## src/rtl/ov5640_pkg.sv

```systemverilog
// Shared types for the OV5640 DVP transmitter: FSM state encoding and RGB565 colour-bar constants.
package ov5640_pkg;

  typedef enum logic [2:0] {
    ST_IDLE   = 3'd0,
    ST_VSYNC  = 3'd1,
    ST_VBP    = 3'd2,
    ST_ACTIVE = 3'd3,
    ST_HBLANK = 3'd4,
    ST_VFP    = 3'd5
  } ov5640_state_e;

  localparam logic [15:0] BAR_WHITE   = 16'hFFFF;
  localparam logic [15:0] BAR_YELLOW  = 16'hFFE0;
  localparam logic [15:0] BAR_CYAN    = 16'h07FF;
  localparam logic [15:0] BAR_GREEN   = 16'h07E0;
  localparam logic [15:0] BAR_MAGENTA = 16'hF81F;
  localparam logic [15:0] BAR_RED     = 16'hF800;
  localparam logic [15:0] BAR_BLUE    = 16'h001F;
  localparam logic [15:0] BAR_BLACK   = 16'h0000;

  function automatic logic [15:0] bar_color(input logic [2:0] idx);
    case (idx)
      3'd0:    return BAR_WHITE;
      3'd1:    return BAR_YELLOW;
      3'd2:    return BAR_CYAN;
      3'd3:    return BAR_GREEN;
      3'd4:    return BAR_MAGENTA;
      3'd5:    return BAR_RED;
      3'd6:    return BAR_BLUE;
      default: return BAR_BLACK;
    endcase
  endfunction

endpackage

```

## src/rtl/ov5640_bar_gen.sv

```systemverilog
// Colour-bar decoder: maps a pixel column to one of eight vertical RGB565 bars.
// Combinational; the caller registers the result into its pixel register on the accept cycle.
module ov5640_bar_gen
  import ov5640_pkg::*;
#(
  parameter int H_ACTIVE = 640,
  parameter int COLW     = 10
) (
  input  logic [COLW-1:0] col,
  output logic [15:0]     color
);

  localparam int BAR_W = H_ACTIVE / 8;
  // Lines narrower than 8 pixels give each pixel its own bar.
  localparam int BAR_DIV = (BAR_W == 0) ? 1 : BAR_W;

  logic [31:0] bar_idx;

  always_comb begin
    bar_idx = {{(32-COLW){1'b0}}, col} / 32'(BAR_DIV);
    color   = (bar_idx >= 32'd7) ? BAR_BLACK : bar_color(bar_idx[2:0]);
  end

endmodule

```

## src/rtl/ov5640_dvp_tx.sv

```systemverilog
// OV5640-style DVP transmitter: RGB565 stream in, vsync/href/byte-serial data out, high byte first.
// Optional colour-bar source enabled by OV5640_TX_PATTERN_EN (adds pattern_sel input).
module ov5640_dvp_tx
  import ov5640_pkg::*;
#(
  parameter int H_ACTIVE  = 640,
  parameter int V_ACTIVE  = 480,
  parameter int H_BLANK   = 16,
  parameter int VSYNC_LEN = 8,
  parameter int V_BP      = 4,
  parameter int V_FP      = 4
) (
  input  logic          ov5640_pclk,
  input  logic          sys_rst,
  input  logic          tx_en,
  input  logic [15:0]   s_pix_data,
  input  logic          s_pix_valid,
`ifdef OV5640_TX_PATTERN_EN
  input  logic          pattern_sel,
`endif
  output logic          s_pix_ready,
  output logic          dvp_vsync,
  output logic          dvp_href,
  output logic [7:0]    dvp_data,
  output logic          frame_start,
  output logic          underrun,
  output ov5640_state_e dbg_state
);

  localparam int LINE_LEN = 2 * H_ACTIVE + H_BLANK;
  localparam int MAXC     = (LINE_LEN > VSYNC_LEN) ? LINE_LEN : VSYNC_LEN;
  localparam int MAXL_A   = (V_BP > V_FP) ? V_BP : V_FP;
  localparam int MAXL     = (V_ACTIVE > MAXL_A) ? V_ACTIVE : MAXL_A;
  localparam int CW       = $clog2(MAXC);
  localparam int LW       = (MAXL > 1) ? $clog2(MAXL) : 1;

  localparam logic [CW-1:0] VS_LAST  = CW'(VSYNC_LEN - 1);
  localparam logic [CW-1:0] ACT_LAST = CW'(2 * H_ACTIVE - 1);
  localparam logic [CW-1:0] HB_LAST  = CW'(H_BLANK - 1);
  localparam logic [CW-1:0] LN_LAST  = CW'(LINE_LEN - 1);
  localparam logic [LW-1:0] VBP_LAST = LW'(V_BP - 1);
  localparam logic [LW-1:0] VA_LAST  = LW'(V_ACTIVE - 1);
  localparam logic [LW-1:0] VFP_LAST = LW'(V_FP - 1);

  ov5640_state_e state, state_n;
  logic [CW-1:0] cyc, cyc_n;
  logic [LW-1:0] line, line_n;
  logic [15:0]   pix_q;
  logic [15:0]   src_pix;
  logic          next_active, pix_due, fs_n, use_stream;

  // State, cyc and line describe the cycle currently on the pins; outputs are
  // registered from the next-state values so they change together with the state.
  always_ff @(posedge ov5640_pclk) begin
    if (sys_rst) begin
      state <= ST_IDLE;
      cyc   <= '0;
      line  <= '0;
    end else begin
      state <= state_n;
      cyc   <= cyc_n;
      line  <= line_n;
    end
  end

  always_comb begin
    state_n = state;
    cyc_n   = cyc;
    line_n  = line;
    case (state)
      ST_IDLE: begin
        cyc_n  = '0;
        line_n = '0;
        if (tx_en) state_n = ST_VSYNC;
      end
      ST_VSYNC: begin
        if (cyc == VS_LAST) begin
          state_n = ST_VBP;
          cyc_n   = '0;
          line_n  = '0;
        end else begin
          cyc_n = cyc + CW'(1);
        end
      end
      ST_VBP: begin
        if (cyc == LN_LAST) begin
          cyc_n = '0;
          if (line == VBP_LAST) begin
            state_n = ST_ACTIVE;
            line_n  = '0;
          end else begin
            line_n = line + LW'(1);
          end
        end else begin
          cyc_n = cyc + CW'(1);
        end
      end
      ST_ACTIVE: begin
        if (cyc == ACT_LAST) begin
          state_n = ST_HBLANK;
          cyc_n   = '0;
        end else begin
          cyc_n = cyc + CW'(1);
        end
      end
      ST_HBLANK: begin
        if (cyc == HB_LAST) begin
          cyc_n = '0;
          if (line == VA_LAST) begin
            state_n = ST_VFP;
            line_n  = '0;
          end else begin
            state_n = ST_ACTIVE;
            line_n  = line + LW'(1);
          end
        end else begin
          cyc_n = cyc + CW'(1);
        end
      end
      ST_VFP: begin
        if (cyc == LN_LAST) begin
          cyc_n = '0;
          if (line == VFP_LAST) begin
            state_n = tx_en ? ST_VSYNC : ST_IDLE;
            line_n  = '0;
          end else begin
            line_n = line + LW'(1);
          end
        end else begin
          cyc_n = cyc + CW'(1);
        end
      end
      default: begin
        state_n = ST_IDLE;
        cyc_n   = '0;
        line_n  = '0;
      end
    endcase
  end

  // Byte phase is cyc[0] inside a line; a pixel is due when the next cycle is phase 0.
  assign next_active = (state_n == ST_ACTIVE);
  assign pix_due     = next_active && !cyc_n[0];
  assign fs_n        = (state_n == ST_VSYNC) && (state != ST_VSYNC);

`ifdef OV5640_TX_PATTERN_EN
  logic        pat_mode;
  logic [15:0] bar_pix;

  ov5640_bar_gen #(
    .H_ACTIVE (H_ACTIVE),
    .COLW     (CW - 1)
  ) u_bar_gen (
    .col   (cyc_n[CW-1:1]),
    .color (bar_pix)
  );

  always_ff @(posedge ov5640_pclk) begin
    if (sys_rst)   pat_mode <= 1'b0;
    else if (fs_n) pat_mode <= pattern_sel;
  end

  assign use_stream = !pat_mode;
  assign src_pix    = pat_mode ? bar_pix : (s_pix_valid ? s_pix_data : 16'h0000);
`else
  assign use_stream = 1'b1;
  assign src_pix    = s_pix_valid ? s_pix_data : 16'h0000;
`endif

  // Handshake: a pixel transfers on a rising edge where s_pix_valid && s_pix_ready.
  // Ready never waits on valid; a missing pixel is replaced by zero and timing keeps running.
  assign s_pix_ready = !sys_rst && pix_due && use_stream;

  always_ff @(posedge ov5640_pclk) begin
    if (sys_rst) begin
      dvp_vsync   <= 1'b0;
      dvp_href    <= 1'b0;
      dvp_data    <= 8'h00;
      frame_start <= 1'b0;
      underrun    <= 1'b0;
      pix_q       <= 16'h0000;
    end else begin
      dvp_vsync   <= (state_n == ST_VSYNC);
      dvp_href    <= next_active;
      frame_start <= fs_n;
      if (pix_due) begin
        pix_q    <= src_pix;
        dvp_data <= src_pix[15:8];
        if (use_stream && !s_pix_valid) underrun <= 1'b1;
      end else if (next_active) begin
        dvp_data <= pix_q[7:0];
      end else begin
        dvp_data <= 8'h00;
      end
    end
  end

  assign dbg_state = state;

endmodule
```

## config.mk

```make
export PLATFORM = ihp-sg13g2
export DESIGN_NAME = ov5640_dvp_tx
export DESIGN_NICKNAME = d
export VERILOG_FILES = /design/src/rtl/ov5640_pkg.sv /design/src/rtl/ov5640_bar_gen.sv /design/src/rtl/ov5640_dvp_tx.sv
export SDC_FILE = /design/constraint.sdc
export NUM_CORES = 1
export LEC_CHECK = 0
export ABC_AREA = 1
export BUFFER_PORTS_ARGS = -buffer_cell sg13g2_buf_4
export CAP_MARGIN = 20
export CORE_ASPECT_RATIO = 0.6
export CORE_MARGIN = 35
export CORE_UTILIZATION = 35
export CTS_BUF_LIST = sg13g2_buf_8
export DETAILED_ROUTE_END_ITERATION = 8
export GPL_ROUTABILITY_DRIVEN = 0
export SYNTH_ARGS = -nofsm -noshare
export SYNTH_HDL_FRONTEND = slang
export SYNTH_SLANG_ARGS = --single-unit
```

## constraint.sdc

```tcl
create_clock -name ov5640_pclk -period 3.4 [get_ports ov5640_pclk]
set_input_delay 0.85 -clock ov5640_pclk [delete_from_list [all_inputs] [get_ports ov5640_pclk]]
set_output_delay 0.85 -clock ov5640_pclk [all_outputs]
set_load 0.01 [all_outputs]
```

## ihp-sg13g2_excerpts/config.mk

```make
# Some lines of ihp-sg13g2/config.mk
# The design's config.mk overrides what is set with ?=.
export DONT_USE_CELLS += \
sg13g2_lgcp_1 \
sg13g2_sighold \
sg13g2_slgcp_1 \
sg13g2_dfrbp_2
export IO_PLACER_V ?= Metal2
export IO_PLACER_H ?= Metal3
export CORE_MARGIN ?= 17.5
export PLACE_DENSITY ?= 0.65
export MIN_ROUTING_LAYER    ?= Metal2
export MAX_ROUTING_LAYER    ?= Metal5
```

## ihp-sg13g2_excerpts/tech.lef

```lef
# Some lines of ihp-sg13g2/lef/sg13g2_tech.lef
LAYER Metal2
  TYPE ROUTING ;
  DIRECTION VERTICAL ;
  PITCH 0.48 ;
  WIDTH 0.20 ;
END Metal2
LAYER Metal3
  TYPE ROUTING ;
  DIRECTION HORIZONTAL ;
  PITCH 0.42 ;
  WIDTH 0.20 ;
END Metal3
LAYER Metal4
  TYPE ROUTING ;
  DIRECTION VERTICAL ;
  PITCH 0.48 ;
  WIDTH 0.20 ;
END Metal4
LAYER Metal5
  TYPE ROUTING ;
  DIRECTION HORIZONTAL ;
  PITCH 0.42 ;
  WIDTH 0.20 ;
END Metal5
# Some lines of ihp-sg13g2/lef/sg13g2_stdcell.lef
SITE CoreSite
  CLASS CORE ;
  SIZE 0.48 BY 3.78 ;
END CoreSite
```

## ihp-sg13g2_excerpts/setRC.tcl

```tcl
# Some lines of ihp-sg13g2/setRC.tcl
# kohm/um and pF/um, for estimates until the routed wires are extracted.
set_layer_rc -layer Metal2 -resistance 2.53519E-03 -capacitance 1.69121E-04
set_layer_rc -layer Metal3 -resistance 1.54329E-03 -capacitance 1.82832E-04
set_layer_rc -layer Metal4 -resistance 6.31424E-04 -capacitance 1.66454E-04
set_layer_rc -layer Metal5 -resistance 6.84051E-04 -capacitance 8.57431E-05
set_wire_rc -signal -resistance 2.07259E-03 -capacitance 1.73072E-04
set_wire_rc -clock -resistance 2.48603E-03 -capacitance 1.44812E-04
```

## ihp-sg13g2_excerpts/cells.lib

```liberty
/* Excerpt of the cell library that the flow read, with its values unchanged. Cells: for some kinds
   of gate, the type with the most total area after synthesis of the first run. Some cells of the
   worst setup path after synthesis of the first run are included. Delay tables are given for some
   arcs of that path. Everything else is left out. */
/* ihp-sg13g2/lib/sg13g2_stdcell_typ_1p20V_25C.lib */
library (sg13g2_stdcell_typ_1p20V_25C) {
  delay_model : table_lookup;
  capacitive_load_unit (1,pf);
  leakage_power_unit : "1pW";
  time_unit : "1ns";
  voltage_unit : "1V";
  nom_temperature : 25;
  nom_voltage : 1.2;
  operating_conditions (sg13g2_stdcell_typ_1p20V_25C) {
    process : 1;
    temperature : 25;
    voltage : 1.2;
  }
  lu_table_template (TIMING_DELAY_7x7ds1) {
    variable_1 : input_net_transition;
    variable_2 : total_output_net_capacitance;
  }
  cell (sg13g2_dfrbpq_1) {
    area : 48.9888;
    cell_leakage_power : 510.516;
    pin (Q) {
      direction : "output";
      function : "IQ";
    }
    pin (CLK) {
      direction : "input";
      capacitance : 0.00276968;
    }
    pin (D) {
      direction : "input";
      capacitance : 0.00141962;
    }
    pin (RESET_B) {
      direction : "input";
      capacitance : 0.00508666;
    }
    ff (IQ,IQN) {
      clear : "RESET_B'";
      clocked_on : "CLK";
      next_state : "D";
    }
  }
  cell (sg13g2_nand2_1) {
    area : 7.2576;
    cell_leakage_power : 81.2456;
    pin (Y) {
      direction : "output";
      function : "!(A*B)";
    }
    pin (A) {
      direction : "input";
      capacitance : 0.00288593;
    }
    pin (B) {
      direction : "input";
      capacitance : 0.00297812;
    }
  }
  cell (sg13g2_nand3_1) {
    area : 9.072;
    pin (Y) {
      direction : "output";
      function : "!(A*B*C)";
      timing () {
        related_pin : "C";
        timing_sense : negative_unate;
        timing_type : combinational;
        cell_rise (TIMING_DELAY_7x7ds1) {
          index_1 ("0.0186, 0.0966, 0.174, 0.3294, 0.6408, 1.263, 2.5074");
          index_2 ("0.001, 0.0234, 0.039, 0.0648, 0.108, 0.18, 0.3");
          values ( \
            "0.0313866, 0.0958941, 0.139441, 0.211636, 0.330721, 0.53022, 0.861751", \
            "0.0617536, 0.139592, 0.184045, 0.255866, 0.375537, 0.575159, 0.906614", \
            "0.0792797, 0.175198, 0.224006, 0.298042, 0.417999, 0.617091, 0.948859", \
            "0.102656, 0.231595, 0.291776, 0.376799, 0.503878, 0.705288, 1.03718", \
            "0.132787, 0.314283, 0.394878, 0.504831, 0.656829, 0.876483, 1.21634", \
            "0.167397, 0.421963, 0.536974, 0.685804, 0.887002, 1.15827, 1.54223", \
            "0.202573, 0.555001, 0.719473, 0.935239, 1.21367, 1.58174, 2.07117" \
          );
        }
      }
    }
    pin (A) {
      direction : "input";
      capacitance : 0.00287977;
    }
    pin (B) {
      direction : "input";
      capacitance : 0.00300949;
    }
    pin (C) {
      direction : "input";
      capacitance : 0.00297917;
    }
  }
  cell (sg13g2_nor2_1) {
    area : 7.2576;
    cell_leakage_power : 82.9235;
    pin (Y) {
      direction : "output";
      function : "!(A+B)";
      timing () {
        related_pin : "A";
        timing_sense : negative_unate;
        timing_type : combinational;
        cell_fall (TIMING_DELAY_7x7ds1) {
          index_1 ("0.0186, 0.0966, 0.174, 0.3294, 0.6408, 1.263, 2.5074");
          index_2 ("0.001, 0.0234, 0.039, 0.0648, 0.108, 0.18, 0.3");
          values ( \
            "0.025147, 0.0766595, 0.111257, 0.168277, 0.263659, 0.422567, 0.687349", \
            "0.0514367, 0.123247, 0.160424, 0.218452, 0.313842, 0.472716, 0.7375", \
            "0.0665129, 0.158645, 0.202051, 0.265063, 0.362905, 0.521918, 0.786488", \
            "0.0866908, 0.21205, 0.267323, 0.343777, 0.45335, 0.618683, 0.883989", \
            "0.113926, 0.290583, 0.365769, 0.466, 0.602317, 0.793894, 1.07699", \
            "0.148626, 0.400171, 0.507214, 0.64446, 0.829718, 1.07396, 1.41199", \
            "0.191444, 0.541828, 0.697173, 0.897456, 1.15292, 1.49153, 1.93182" \
          );
        }
      }
    }
    pin (A) {
      direction : "input";
      capacitance : 0.00304068;
    }
    pin (B) {
      direction : "input";
      capacitance : 0.00291906;
    }
  }
}
```

Yosys cells after proc, flatten, opt, wreduce, memory -nomap -nowiden
Index checks and enable logic that the tools add are counted.

Flip-flop bits (word level): 43. Bits of input ports: 20. Output and inout port bits: 16. Word-level logic and storage cells: 64.

Add/sub/neg operators: 2. Bitwise operators: 2. Mux-type cells: 25. Reductions and logical operators: 9. Eq/ne operators: 17.

Operator list (count): 9-bit two-way mux (5); 11-bit two-way mux (4); 11-bit case mux with 4 select lines (1); 9-bit case mux with 4 select lines (1); 3-bit two-way mux (9); 11-bit == test (second input constant) (2); 3-bit case mux with 6 select lines (1); 16-bit two-way mux (1); 8-bit two-way mux (2); 11-bit by 1-bit adder with 11-bit output (second input constant) (1); 11-bit by 3-bit == test with 1-bit output (second input constant) (1); 11-bit by 4-bit == test with 1-bit output (second input constant) (1); 9-bit by 1-bit adder with 9-bit output (second input constant) (1); 3-bit by 2-bit == test with 1-bit output (second input constant) (3); 9-bit by 2-bit == test with 1-bit output (second input constant) (1); 9-bit == test (second input constant) (1); 3-bit by 1-bit == test with 1-bit output (second input constant) (2); 3-bit == test (second input constant) (2); 2-bit inequality test (second input constant) (2); 4-bit AND reduction (1); 1-bit logical AND (3); 3-bit logical NOT (1); 3-bit by 1-bit inequality test with 1-bit output (second input constant) (1); 1-bit logical NOT (2); 5 further kinds (6).

Logic depth before layout (Yosys ltp)
Gate-level depths: netlist of the first run.

Depth after elaboration: 7. Depth in mapped cells: 16. Mapped depth without buffers: 14.

Least setup slack after synthesis of the first run
OpenSTA, ideal clock, no wires.

Path type: in2out. From: in tx_en. To: out s_pix_ready. Data arrival time: 1.418 ns. Data required time: 2.550 ns. Buffers on the path: 1. Setup slack: 1.132 ns. Cell stages on the path: 7. Cell sequence: nand4_1 nand3_1 nor2_1 nand2_2 nand3_1 buf_4 nor2_2.

Cells in the longest elaborated chain, start to end: 7. Elaborated cells on any way between the ends: 8. Those cells by class: eq/ne (1); mux (5); reduce/logical (2).

RTL lines: from (decl) (line ov5640_dvp_tx.sv:15) `input logic tx_en,`; 1-bit two-way mux (line ov5640_dvp_tx.sv:124) `state_n = tx_en ? ST_VSYNC : ST_IDLE;`; 3-bit two-way mux (line ov5640_dvp_tx.sv:123) `if (line == VFP_LAST) begin`; 3-bit two-way mux (line ov5640_dvp_tx.sv:121) `if (cyc == LN_LAST) begin`; 3-bit case mux with 6 select lines (*) (line ov5640_dvp_tx.sv:70) `case (state)`; 3-bit by 2-bit == test with 1-bit output (*) (line ov5640_dvp_tx.sv:142) `assign next_active = (state_n == ST_ACTIVE);`; 1-bit logical AND (*) (line ov5640_dvp_tx.sv:143) `assign pix_due = next_active && !cyc_n[0];`; 1-bit logical AND (*) (line ov5640_dvp_tx.sv:172) `assign s_pix_ready = !sys_rst && pix_due && use_stream;`; to (decl) (line ov5640_dvp_tx.sv:21) `output logic s_pix_ready,`.

Every way passes the cells marked *; elsewhere a longest branch is shown, timed or not.

Worst setup path in the final report of the first run
Same ends and word-level chain as after synthesis.

Cells and area after synthesis of the first run, for the excerpt's cell types
Instances and area: dfrbpq_1 (count 43, area of all instances 2106.5 um^2); nand2_1 (count 65, area of all instances 471.7 um^2); nor2_1 (count 32, area of all instances 232.2 um^2); nand3_1 (count 19, area of all instances 172.4 um^2); other types (22) (count 136, area of all instances 1230.2 um^2); all cells (count 295, area of all instances 4213.0 um^2).

Cell delays on the worst setup path before layout of the first run
OpenSTA, ideal clock, no wires.

Path type: in2out. Input arrival: 0.8500 ns.

Arc by arc: nand4_1 (pins D to Y, edge in and out rise to fall, input slew 0.0000 ns, fanout 1, load 0.0029 pF, arc delay 0.0915 ns, arrival at the output 0.9415 ns); nand3_1 (pins C to Y, edge in and out fall to rise, input slew 0.0785 ns, fanout 1, load 0.0030 pF, arc delay 0.0614 ns, arrival at the output 1.0029 ns); nor2_1 (pins A to Y, edge in and out rise to fall, input slew 0.0439 ns, fanout 2, load 0.0086 pF, arc delay 0.0535 ns, arrival at the output 1.0564 ns); nand2_2 (pins A to Y, edge in and out fall to rise, input slew 0.0417 ns, fanout 5, load 0.0142 pF, arc delay 0.0472 ns, arrival at the output 1.1036 ns); nand3_1 (pins A to Y, edge in and out rise to fall, input slew 0.0527 ns, fanout 1, load 0.0036 pF, arc delay 0.0711 ns, arrival at the output 1.1747 ns); buf_4 (pins A to X, edge in and out fall to fall, input slew 0.0598 ns, fanout 6, load 0.0253 pF, arc delay 0.0991 ns, arrival at the output 1.2739 ns); nor2_2 (pins B to Y, edge in and out fall to rise, input slew 0.0352 ns, fanout 10, load 0.0364 pF, arc delay 0.1446 ns, arrival at the output 1.4185 ns).

Data arrival time: 1.4185 ns. Data required time: 2.5500 ns. Setup slack: 1.1315 ns.

==> results of run 1 <==
==> per-layer routing <==
layer	share of wire, %	track usage, %
Metal2	52	7.27
Metal3	48	5.96
Metal4	0.52	0
Metal5	0	0
==> tightest hold or removal path, stage by stage, from the launching register on <==
cell and delay (ns):
dfrbpq_1 0.18, nand2_1 0.04, nand2_1 0.05
==> layout make-up <==
class / instances / share of cell area, %
Clock inverter: 5 / 0.522
Multi-Input combinational cell: 206 / 34.3
Tie cell: 43 / 5.98
Clock buffer: 9 / 4.07
Inverter: 39 / 4.07
Sequential cell: 43 / 40.4
Timing Repair Buffer: 42 / 10.7
==> registers in the layout, summed over array words and instances (netlist names) <==
name / count
cyc: 11
line: 9
dvp_data: 8
pix_q: 8
dbg_state: 3
dvp_href: 1
dvp_vsync: 1
frame_start: 1
underrun: 1
==> where the power goes <==
part / internal, mW / switching [mW]
logic: 0.0192 / 0.0264
registers: 0.689 / 0.00176
clock network: 0.199 / 0.135
total: 0.908 / 0.163
==> cells in the final DEF, fill, tap and decap left out, types with 6 or more instances in the layout <==
cell	netlist	routed
a21oi_1	9	9
and2_1	7	7
buf_1	2	7
buf_4	1	35
buf_8	3	9
dfrbpq_1	43	43
inv_1	39	44
nand2_1	65	65
nand2_2	6	6
nand3_1	19	19
nor2_1	32	32
nor2_2	8	8
nor2b_1	10	10
nor3_1	20	20
o21ai_1	10	10
tiehi	1	43
==> how the worst min path moves through the flow <==
stage,startpoint,endpoint,cells after the start
floorplan,pix_q[0],dvp_data[0],2
finish,underrun,underrun,2
detailed placement,underrun,underrun,2
global route,cyc[3],cyc[3],2
global placement,underrun,underrun,2
CTS,pix_q[7],dvp_data[7],2
==> stage by stage <==
step / instances / worst slack [ns] / power, mW / instance area [sq um] / hold WS, ns
2_1_floorplan: 337 / 1.13 / 0.722 / 4520 / 0.274
3_3_place_gp: 373 / 0.950 / 0.742 / 4980 / 0.294
3_5_place_dp: 373 / 0.930 / 0.743 / 4980 / 0.303
4_1_cts: 387 / 0.927 / 1.08 / 5220 / 0.308
5_1_grt: 387 / 0.808 / 1.10 / 5220 / 0.331
6_report: 387 / 0.929 / 1.07 / 5220 / 0.300
==> cells by family (layout without fill, tap and decap cells) <==
kind of cell / after synthesis / count (layout) / synth area share (%)
and+or+nand+nor: 180 / 180 / 36.0
buffers and inverters: 45 / 95 / 7.41
DFF: 43 / 43 / 50.0
AOI/OAI and AO/OA: 23 / 23 / 5.43
xor gates and xnor gates: 3 / 3 / 1.03
other: 1 / 43 / 0.172
==> impl_metrics.csv, run 1 <==
group,metric,value,unit
power_and_ir_drop,p_leak,402,nW
placed_design,dpl.hpwl,6.62,mm
worst_setup_path,worstSetupPathType,"in -> out",
worst_setup_path,critPathRequiredTime,2.55,ns
synth,yosysMostFrequentCell,"nand2_1",
cells_and_area,diodes,0,
detailed_routing,dr_wl_metal4,42,um
timing,fin_setup_tns,0,ns
clocking,numCtsBuffers,9,
detailed_routing,drt_pass1_iterations,4,
synth,synth_warnings,1,
worst_setup_path,startpoint,"tx_en",
detailed_routing,finalWirelength,8.05,mm
run_status,status,"completed",
timing,grt_setup_unrepaired,"false",
synth,syn_avg_cell_area,14.3,sq um
timing,fin_skew,0.00300,ns
clocking,clk_pin_slew,0.03,ns
worst_setup_path,worst_ep_arrival_time,1.62,ns
die,start_util,37.5,%
detailed_routing,drtAntennaViolNets,0,
timing,worst_pin_slew,0.366,ns
cells_and_area,drive_gt1_share,16.8,%
worst_setup_path,r2r-end,"pix_q[4]",
worst_setup_path,path_depth,8,
worst_setup_path,critical_path.max_stage_delay,0.14,ns
worst_setup_path,critPathMaxFanout,5,
synth,synth_top_area_share,50.0,%
synth,ys_ff_latch,43,
detailed_routing,drt-initial-drc-count,88,
timing,drv_fanout,0,
worst_setup_path,cp-end-kind,"output pin",
worst_setup_path,path_cells,"buf_4 -> nand4_1 -> nand3_1 -> nor2_1 -> nand2_2 -> nand3_1 -> nor2_2 -> buf_4",
detailed_routing,vias,1905,
timing,slew_headroom,85.4,%
synth,synth_top_cells_by_count,"nand2_1, dfrbpq_1, inv_1",
worst_setup_path,cp_top_family,"simple AND/OR/NAND/NOR gates",
clocking,tritoncts,"done",
grt,grt_max_degree,9,
worst_setup_path,crit_path_start_kind,"input port",
detailed_routing,drt-metal2-wl,4.18,mm
cells_and_area,synthToLayoutAreaGrowth,23.8,%
worst_setup_path,r2r_cells,13,
clocking,hold_buffers,0,
die,io_pins,36,
power_and_ir_drop,ir_worst_vdd,1.60,mV
worst_setup_path,cp_slowest_cell,"nor2_2",
placed_design,numPortBuffers,35,
cells_and_area,area.sequential,0.00211,sq mm
clocking,clockRootBuffer,"buf_8",
grt,grt_usage,3.28,%
die,die_width,212,um
clocking,clock_latency,0.17,ns
timing,fin_crit,2.47,ns
grt,globalRouteOverflowTotal,0,
synth,synth_area,0.00421,sq mm
clocking,cts.sinks,43,
synth,synthTopCellsByArea,"dfrbpq_1, nand2_1, nor2_1, inv_1, nor3_1",
flow_run,cap_viol_max_count,0,
worst_setup_path,critPathCapture,"s_pix_ready",
power_and_ir_drop,powerDensity,205,mW/mm^2
clocking,cts_htree_levels,3,
cells_and_area,final_util,46.4,%
detailed_routing,drc_errors,0,
detailed_routing,metal3_length,3.83,mm
die,core_area,0.0112,sq mm
detailed_routing,wl_per_cell,20.8,um
cells_and_area,fin_nets,404,
synth,synth-seq-area-share,50.0,%
synth,ys.flop_type,"dfrbpq_1",
grt,grt_pass1_wl,12.4,mm
die,die_area,0.0328,sq mm
synth,syn_inst,295,
timing,slew_violations,0,
min_path,hp-class,"reg -> reg",
worst_setup_path,r2r_start,"cyc[0]",
worst_setup_path,rrSetupSlack,1.44,ns
grt,antenna_found_initial,0,
die,fp-row-count,21,
synth,synth_largest_area_cell,"dfrbpq_1",
detailed_routing,vias_per_cell,4.92,
die,die_height,155,um
cells_and_area,fillers,685,
timing,finalHoldViolations,0,
worst_setup_path,critPathBufInv,2,
timing,setup_viol,0,
timing,final.period_utilization,72.7,%
clocking,clk_path_buf_depth,2,
clocking,cts_setup_buffers,0,
clocking,cts_resized,0,
die,taps,0,
timing,max_freq,405,MHz
grt,grt_pass1_vias,2027,
cells_and_area,multi_input_area,0.00179,sq mm
synth,synth.distinct_cells,26,
Note: power is estimated with default switching activity, not from simulation.
==> run 2, diff against run 1 <==
- ABC_AREA: 1 -> 0
- clock period: 3.4 -> 2.4 ns (I/O delays scaled with it)
==> run 2 against run 1 <==
Core utilization fell by 1.0 points; cell count fell by 4.9%; critical path depth unchanged; setup slack lost 0.73 ns; clock power rose by 41%; register-to-register slack worse by 0.96 ns; worst hold slack better by 0.0020 ns.
==> impl_metrics.csv, run 2 <==
group,metric,value,unit
die,taps,0,
synth,ys_ff_latch,43,
worst_setup_path,critPathRequiredTime,1.80,ns
die,die_area,0.0337,sq mm
synth,syn_avg_cell_area,16.2,sq um
synth,synth_area,0.00440,sq mm
timing,setup_viol,0,
die,fp-row-count,22,
synth,syn_inst,272,
detailed_routing,vias_per_cell,5.57,
timing,max_freq,454,MHz
power_and_ir_drop,power_frac_seq,63.9,%
grt,grt_usage,3.50,%
cells_and_area,drive_gt1_share,13.3,%
synth,synth_xor_area_share,3.63,%
power_and_ir_drop,ir_worst_vdd,3.80,mV
power_and_ir_drop,p_sw,0.240,mW
grt,antenna_found_initial,0,
detailed_routing,vias,2048,
worst_setup_path,rrSetupSlack,0.48,ns
worst_setup_path,r2r_start,"cyc[0]",
cells_and_area,largest_reg_flops,11,
die,die_height,157,um
power_and_ir_drop,p_sw_share,15.6,%
clocking,cts.sinks,43,
timing,worst_pin_slew,0.453,ns
placed_design,dp_cells,347,
worst_setup_path,critPathCapture,"s_pix_ready",
synth,ys.flop_type,"dfrbpq_1",
clocking,clk_path_buf_depth,2,
die,io_pins,36,
worst_setup_path,crit_path_start_kind,"register",
worst_setup_path,r2r-end,"dvp_data[2]",
timing,fin_crit,2.20,ns
worst_setup_path,worstSetupPathType,"reg -> out",
cells_and_area,fillers,731,
worst_setup_path,critPathMaxFanout,6,
run_status,status,"completed",
synth,synth_comb_area_leader,"simple AND/OR/NAND/NOR gates",
detailed_routing,drt-initial-drc-count,65,
detailed_routing,finalWirelength,8.68,mm
timing,drv_fanout,0,
synth,synth-seq-area-share,47.8,%
timing,fin_hold_ws,0.302,ns
cells_and_area,top_register,"cyc",
power_and_ir_drop,p_comb_share,5.4,%
cells_and_area,top_regs,"cyc x11, line x9",
synth,synthTopCellsByArea,"dfrbpq_1, nor2_1, o21ai_1, or4_1, and4_1",
die,die_width,215,um
worst_setup_path,r2r_cells,10,
worst_setup_path,worst_ep_arrival_time,1.60,ns
grt,grt_pass1_vias,2147,
timing,slew_violations,0,
detailed_routing,drt_pass1_iterations,4,
cells_and_area,multi_input_area,0.00207,sq mm
placed_design,numPortBuffers,35,
synth,synth_compound_area_share,9.77,%
cells_and_area,synthToLayoutAreaGrowth,23.9,%
min_path,hp-class,"reg -> reg",
cells_and_area,final_cell_mix,"dfrbpq_1, tiehi, buf_4, nor2_1, o21ai_1",
grt,grt_pass1_wl,13.3,mm
timing,finalHoldViolations,0,
grt,grt_max_degree,9,
synth,synth_top_cells_by_count,"dfrbpq_1, nor2_1, o21ai_1",
power_and_ir_drop,clock_power_share,30.7,%
synth,yosysMostFrequentCell,"dfrbpq_1",
synth,synthMuxAreaShare,1.65,%
clocking,clockRootBuffer,"buf_8",
timing,fin_setup_tns,0,ns
worst_setup_path,cp-end-kind,"output pin",
grt,globalRouteOverflowTotal,0,
timing,slew_headroom,81.9,%
power_and_ir_drop,p_leak,433,nW
cells_and_area,diodes,0,
timing,fin_skew,0.00284,ns
flow_run,cap_viol_max_count,0,
placed_design,dpl.hpwl,6.92,mm
timing,final.period_utilization,91.7,%
die,core_area,0.0120,sq mm
synth,synth.distinct_cells,31,
synth,yosys.area_share.simple,31.9,%
clocking,numCtsBuffers,9,
detailed_routing,drtAntennaViolNets,0,
worst_setup_path,startpoint,"cyc[0]",
clocking,tritoncts,"done",
timing,grt_setup_unrepaired,"false",
detailed_routing,drc_errors,0,
synth,synth_largest_area_cell,"dfrbpq_1",
die,start_util,36.7,%
clocking,clk_pin_slew,0.03,ns
clocking,cts_htree_levels,3,
clocking,hold_buffers,0,
detailed_routing,wl_per_cell,23.6,um
synth,synth_top_area_share,47.8,%
clocking,clock_latency,0.17,ns
cells_and_area,fin_nets,385,
cells_and_area,finalNonFillerCells,368,
power_and_ir_drop,p_int,1.30,mW
synth,synth_warnings,1,
cells_and_area,area.sequential,0.00211,sq mm
power_and_ir_drop,powerDensity,282,mW/mm^2
-- run 2: changes by cell type after synthesis, sizes merged, moves of 6 or more --
cell    change
or4        +11
nand2b      +6
nand4      +10
nand3      -10
a21o        +7
nor2       -10
inv        -27
buf        +10
and4       +10
nor3        -7
nand2      -59
o21ai      +12
-- run 2: cell type report --
| class | instances | share of cell area (%) |
|---|---|---|
| clock buffers | 9 | 3.89 |
| repair buffers | 56 | 12.2 |
| flip-flops and latches | 43 | 38.6 |
| inverters | 12 | 1.20 |
| tie cells | 43 | 5.72 |
| clock inverters | 5 | 0.499 |
| multi-input cells | 200 | 37.9 |
-- run 2: kinds of logic after synthesis --
kind of cell / Yosys count
other: 1
buffers and inverters: 28
AO/OA/AOI/OAI: 43
XOR/XNOR: 11
flip-flops: 43
multiplexers: 4
AND/OR/NAND/NOR: 142
-- run 2: metal layers --
layer / share of wire (%) / routed length, um / vias up / GRT usage [%]
Metal1: - / - / 1136 / -
Metal5: 0 / 0 / - / 0
Metal4: 0.73 / 63 / 0 / 0
Metal2: 47 / 4040 / 898 / 6.72
Metal3: 53 / 4580 / 14 / 7.19
-- run 2: critical path, stage by stage, from the launching register on --
cell      delay [ns]
dfrbpq_1        0.23
nand3_1         0.26
or4_1           0.31
a221oi_1        0.19
nand4_1         0.12
buf_2           0.12
nand2b_2        0.06
nor3_1          0.05
buf_4           0.10
-- run 2: how the worst min path moves through the flow --
stage,cells past startpoint,from,endpoint,slack (ns)
after detailed placement,2,pix_q[1],pix_q[1],0.29
after global placement,2,pix_q[3],pix_q[3],0.29
final,2,pix_q[2],pix_q[2],0.30
after floorplan,2,pix_q[0],pix_q[0],0.28
after global routing,2,pix_q[1],pix_q[1],0.31
after CTS,2,pix_q[1],pix_q[1],0.30
-- run 2: power groups by stage --
stage	Clock (mW)	Sequential [mW]	Combinational (mW)
finish	0.472	0.982	0.0832
global route	0.514	0.981	0.0936
CTS	0.486	0.981	0.0805
detailed placement	0	0.991	0.0802
global placement	0	0.990	0.0794
floorplan	0	0.990	0.0504
-- run 2: what timing repair did --
action / CTS / global route
setup buffers: 0 / 7
setup endpoints to repair: 0 / 1
gates resized for setup: 0 / 0
-- run 2: metrics by stage --
| step | utilization, % | setup slack (ns) | instance area, sq um | total power [mW] |
|---|---|---|---|---|
| final | 45.4 | 0.199 | 5450 | 1.54 |
| after global routing | 45.4 | 0.0602 | 5450 | 1.59 |
| after CTS | 44.9 | 0.0534 | 5400 | 1.55 |
| after detailed placement | 42.9 | 0.251 | 5160 | 1.07 |
| after global placement | 42.9 | 0.336 | 5160 | 1.07 |
| after floorplan | - | 0.527 | 4710 | 1.04 |
==> run 3, diff against run 2 <==
- CORE_MARGIN: 35 -> 24
==> run 3 against run 2 <==
Clock-buffer cell count unchanged; register-to-register slack worse by 0.04 ns; first-iteration DRC count up 63%; sequential power about the same; non-clock buffer count down 4; final area down 0.57%; sequential share of layout area up 0.22 points; clock skew up 0.00087 ns; clock power about the same; setup slack worse by 0.029 ns; via count up 1.5%; highest routed layer is now Metal5.
==> impl_metrics.csv, run 3 (same netlist as run 2, synthesis figures left out) <==
group,metric,value,unit
placed_design,dpl.hpwl,6.82,mm
die,die_height,135,um
clocking,numCtsBuffers,9,
detailed_routing,drc_errors,0,
cells_and_area,multi_input_area,0.00207,sq mm
cells_and_area,top_register,"cyc",
power_and_ir_drop,p_leak,438,nW
power_and_ir_drop,p_comb_share,5.4,%
power_and_ir_drop,p_sw_share,15.8,%
clocking,clk_pin_slew,0.03,ns
worst_setup_path,critPathRequiredTime,1.80,ns
placed_design,place_area,0.00518,sq mm
detailed_routing,vias,2079,
clocking,hold_buffers,0,
clocking,cts_resized,0,
power_and_ir_drop,power_frac_seq,63.8,%
die,io_pins,36,
timing,fin_setup_tns,0,ns
timing,fin_skew,0.00371,ns
grt,globalRouteOverflowTotal,0,
clocking,cts.sinks,43,
run_status,status,"completed",
die,die_area,0.0260,sq mm
worst_setup_path,worstSetupPathType,"reg -> out",
grt,antenna_found_initial,0,
cells_and_area,final_cell_mix,"dfrbpq_1, tiehi, buf_4, nor2_1, o21ai_1",
timing,drv_fanout,0,
timing,max_freq,449,MHz
grt,grt_max_degree,9,
timing,slew_violations,0,
detailed_routing,drt-initial-drc-count,106,
power_and_ir_drop,p_sw,0.243,mW
clocking,cts_htree_levels,3,
min_path,hp-class,"reg -> reg",
die,core_area,0.0120,sq mm
cells_and_area,drive_gt1_share,13.2,%
clocking,clock_latency,0.17,ns
timing,worst_pin_slew,0.485,ns
cells_and_area,largest_reg_flops,11,
power_and_ir_drop,p_int,1.30,mW
detailed_routing,drtAntennaViolNets,0,
grt,grt_usage,4.59,%
grt,grt_pass1_wl,13.3,mm
cells_and_area,fillers,729,
placed_design,numPortBuffers,35,
timing,final.period_utilization,92.9,%
die,start_util,36.7,%
clocking,tritoncts,"done",
die,fp-row-count,22,
worst_setup_path,crit_path_start_kind,"register",
timing,slew_headroom,80.7,%
die,taps,0,
worst_setup_path,cp-end-kind,"output pin",
detailed_routing,drt_pass1_iterations,4,
cells_and_area,diodes,0,
worst_setup_path,worst_ep_arrival_time,1.63,ns
grt,grt_pass1_vias,2164,
cells_and_area,final_util,45.1,%
cells_and_area,fin_nets,381,
detailed_routing,finalWirelength,8.45,mm
worst_setup_path,critPathMaxFanout,6,
power_and_ir_drop,clock_power_share,30.9,%
power_and_ir_drop,totalPowerFinal,1.54,mW
timing,finalHoldViolations,0,
clocking,clk_path_buf_depth,2,
cells_and_area,post-route-cell-area,0.00542,sq mm
power_and_ir_drop,powerDensity,284,mW/mm^2
clocking,clockRootBuffer,"buf_8",
cells_and_area,area.sequential,0.00211,sq mm
detailed_routing,vias_per_cell,5.71,
timing,setup_viol,0,
die,die_width,193,um
clocking,cts_setup_buffers,0,
flow_run,cap_viol_max_count,0,
timing,fin_hold_ws,0.298,ns
power_and_ir_drop,ir_worst_vdd,4.86,mV
timing,grt_setup_unrepaired,"false",
timing,fin_crit,2.23,ns
detailed_routing,wl_per_cell,23.2,um
cells_and_area,synthToLayoutAreaGrowth,23.2,%
cells_and_area,top_regs,"cyc x11, line x9",
## run 3: metrics by stage
stage	setup WS [ns]	std cells
floorplan	0.527	314
global placement	0.454	350
detailed placement	0.391	350
CTS	0.190	364
global route	0.00955	364
finish	0.171	364
## run 3: layer usage
metal	routed length, um	track usage, %	part of all wire, %
Metal5	9	0	0.11
Metal4	142	0	1.7
Metal3	4550	9.13	54
Metal2	3750	9.15	44
## run 3: final cells by class
cell class,count,share of cell area (%)
Inverter,12,1.20
Clock buffer,9,3.91
Tie cell,43,5.75
Clock inverter,5,0.502
Multi-Input combinational cell,200,38.1
Sequential cell,43,38.8
Timing Repair Buffer,52,11.7
## run 3: worst paths after layout
check           start           to  slack, ns  cells after the start
max            cyc[6]  s_pix_ready       0.17                      7
min reg2reg  underrun     underrun       0.30                      2
min          underrun     underrun       0.30                      2
max reg2reg    cyc[6]  dvp_data[3]       0.44                      9
## run 3: worst max-delay path, stage by stage (launching register included)
cell,delay [ns]
dfrbpq_1,0.20
or4_1,0.27
nor3_1,0.33
a221oi_1,0.20
nand4_1,0.11
nand2b_2,0.09
nor3_1,0.13
buf_4,0.13
## run 3: power by group through the flow
| stage | Sequential, mW | Combinational (mW) | Clock, mW |
|---|---|---|---|
| 6_report | 0.981 | 0.0828 | 0.475 |
| 5_1_grt | 0.981 | 0.0928 | 0.508 |
| 4_1_cts | 0.981 | 0.0826 | 0.485 |
| 3_5_place_dp | 0.990 | 0.0821 | 0 |
| 3_3_place_gp | 0.990 | 0.0810 | 0 |
| 2_1_floorplan | 0.990 | 0.0504 | 0 |
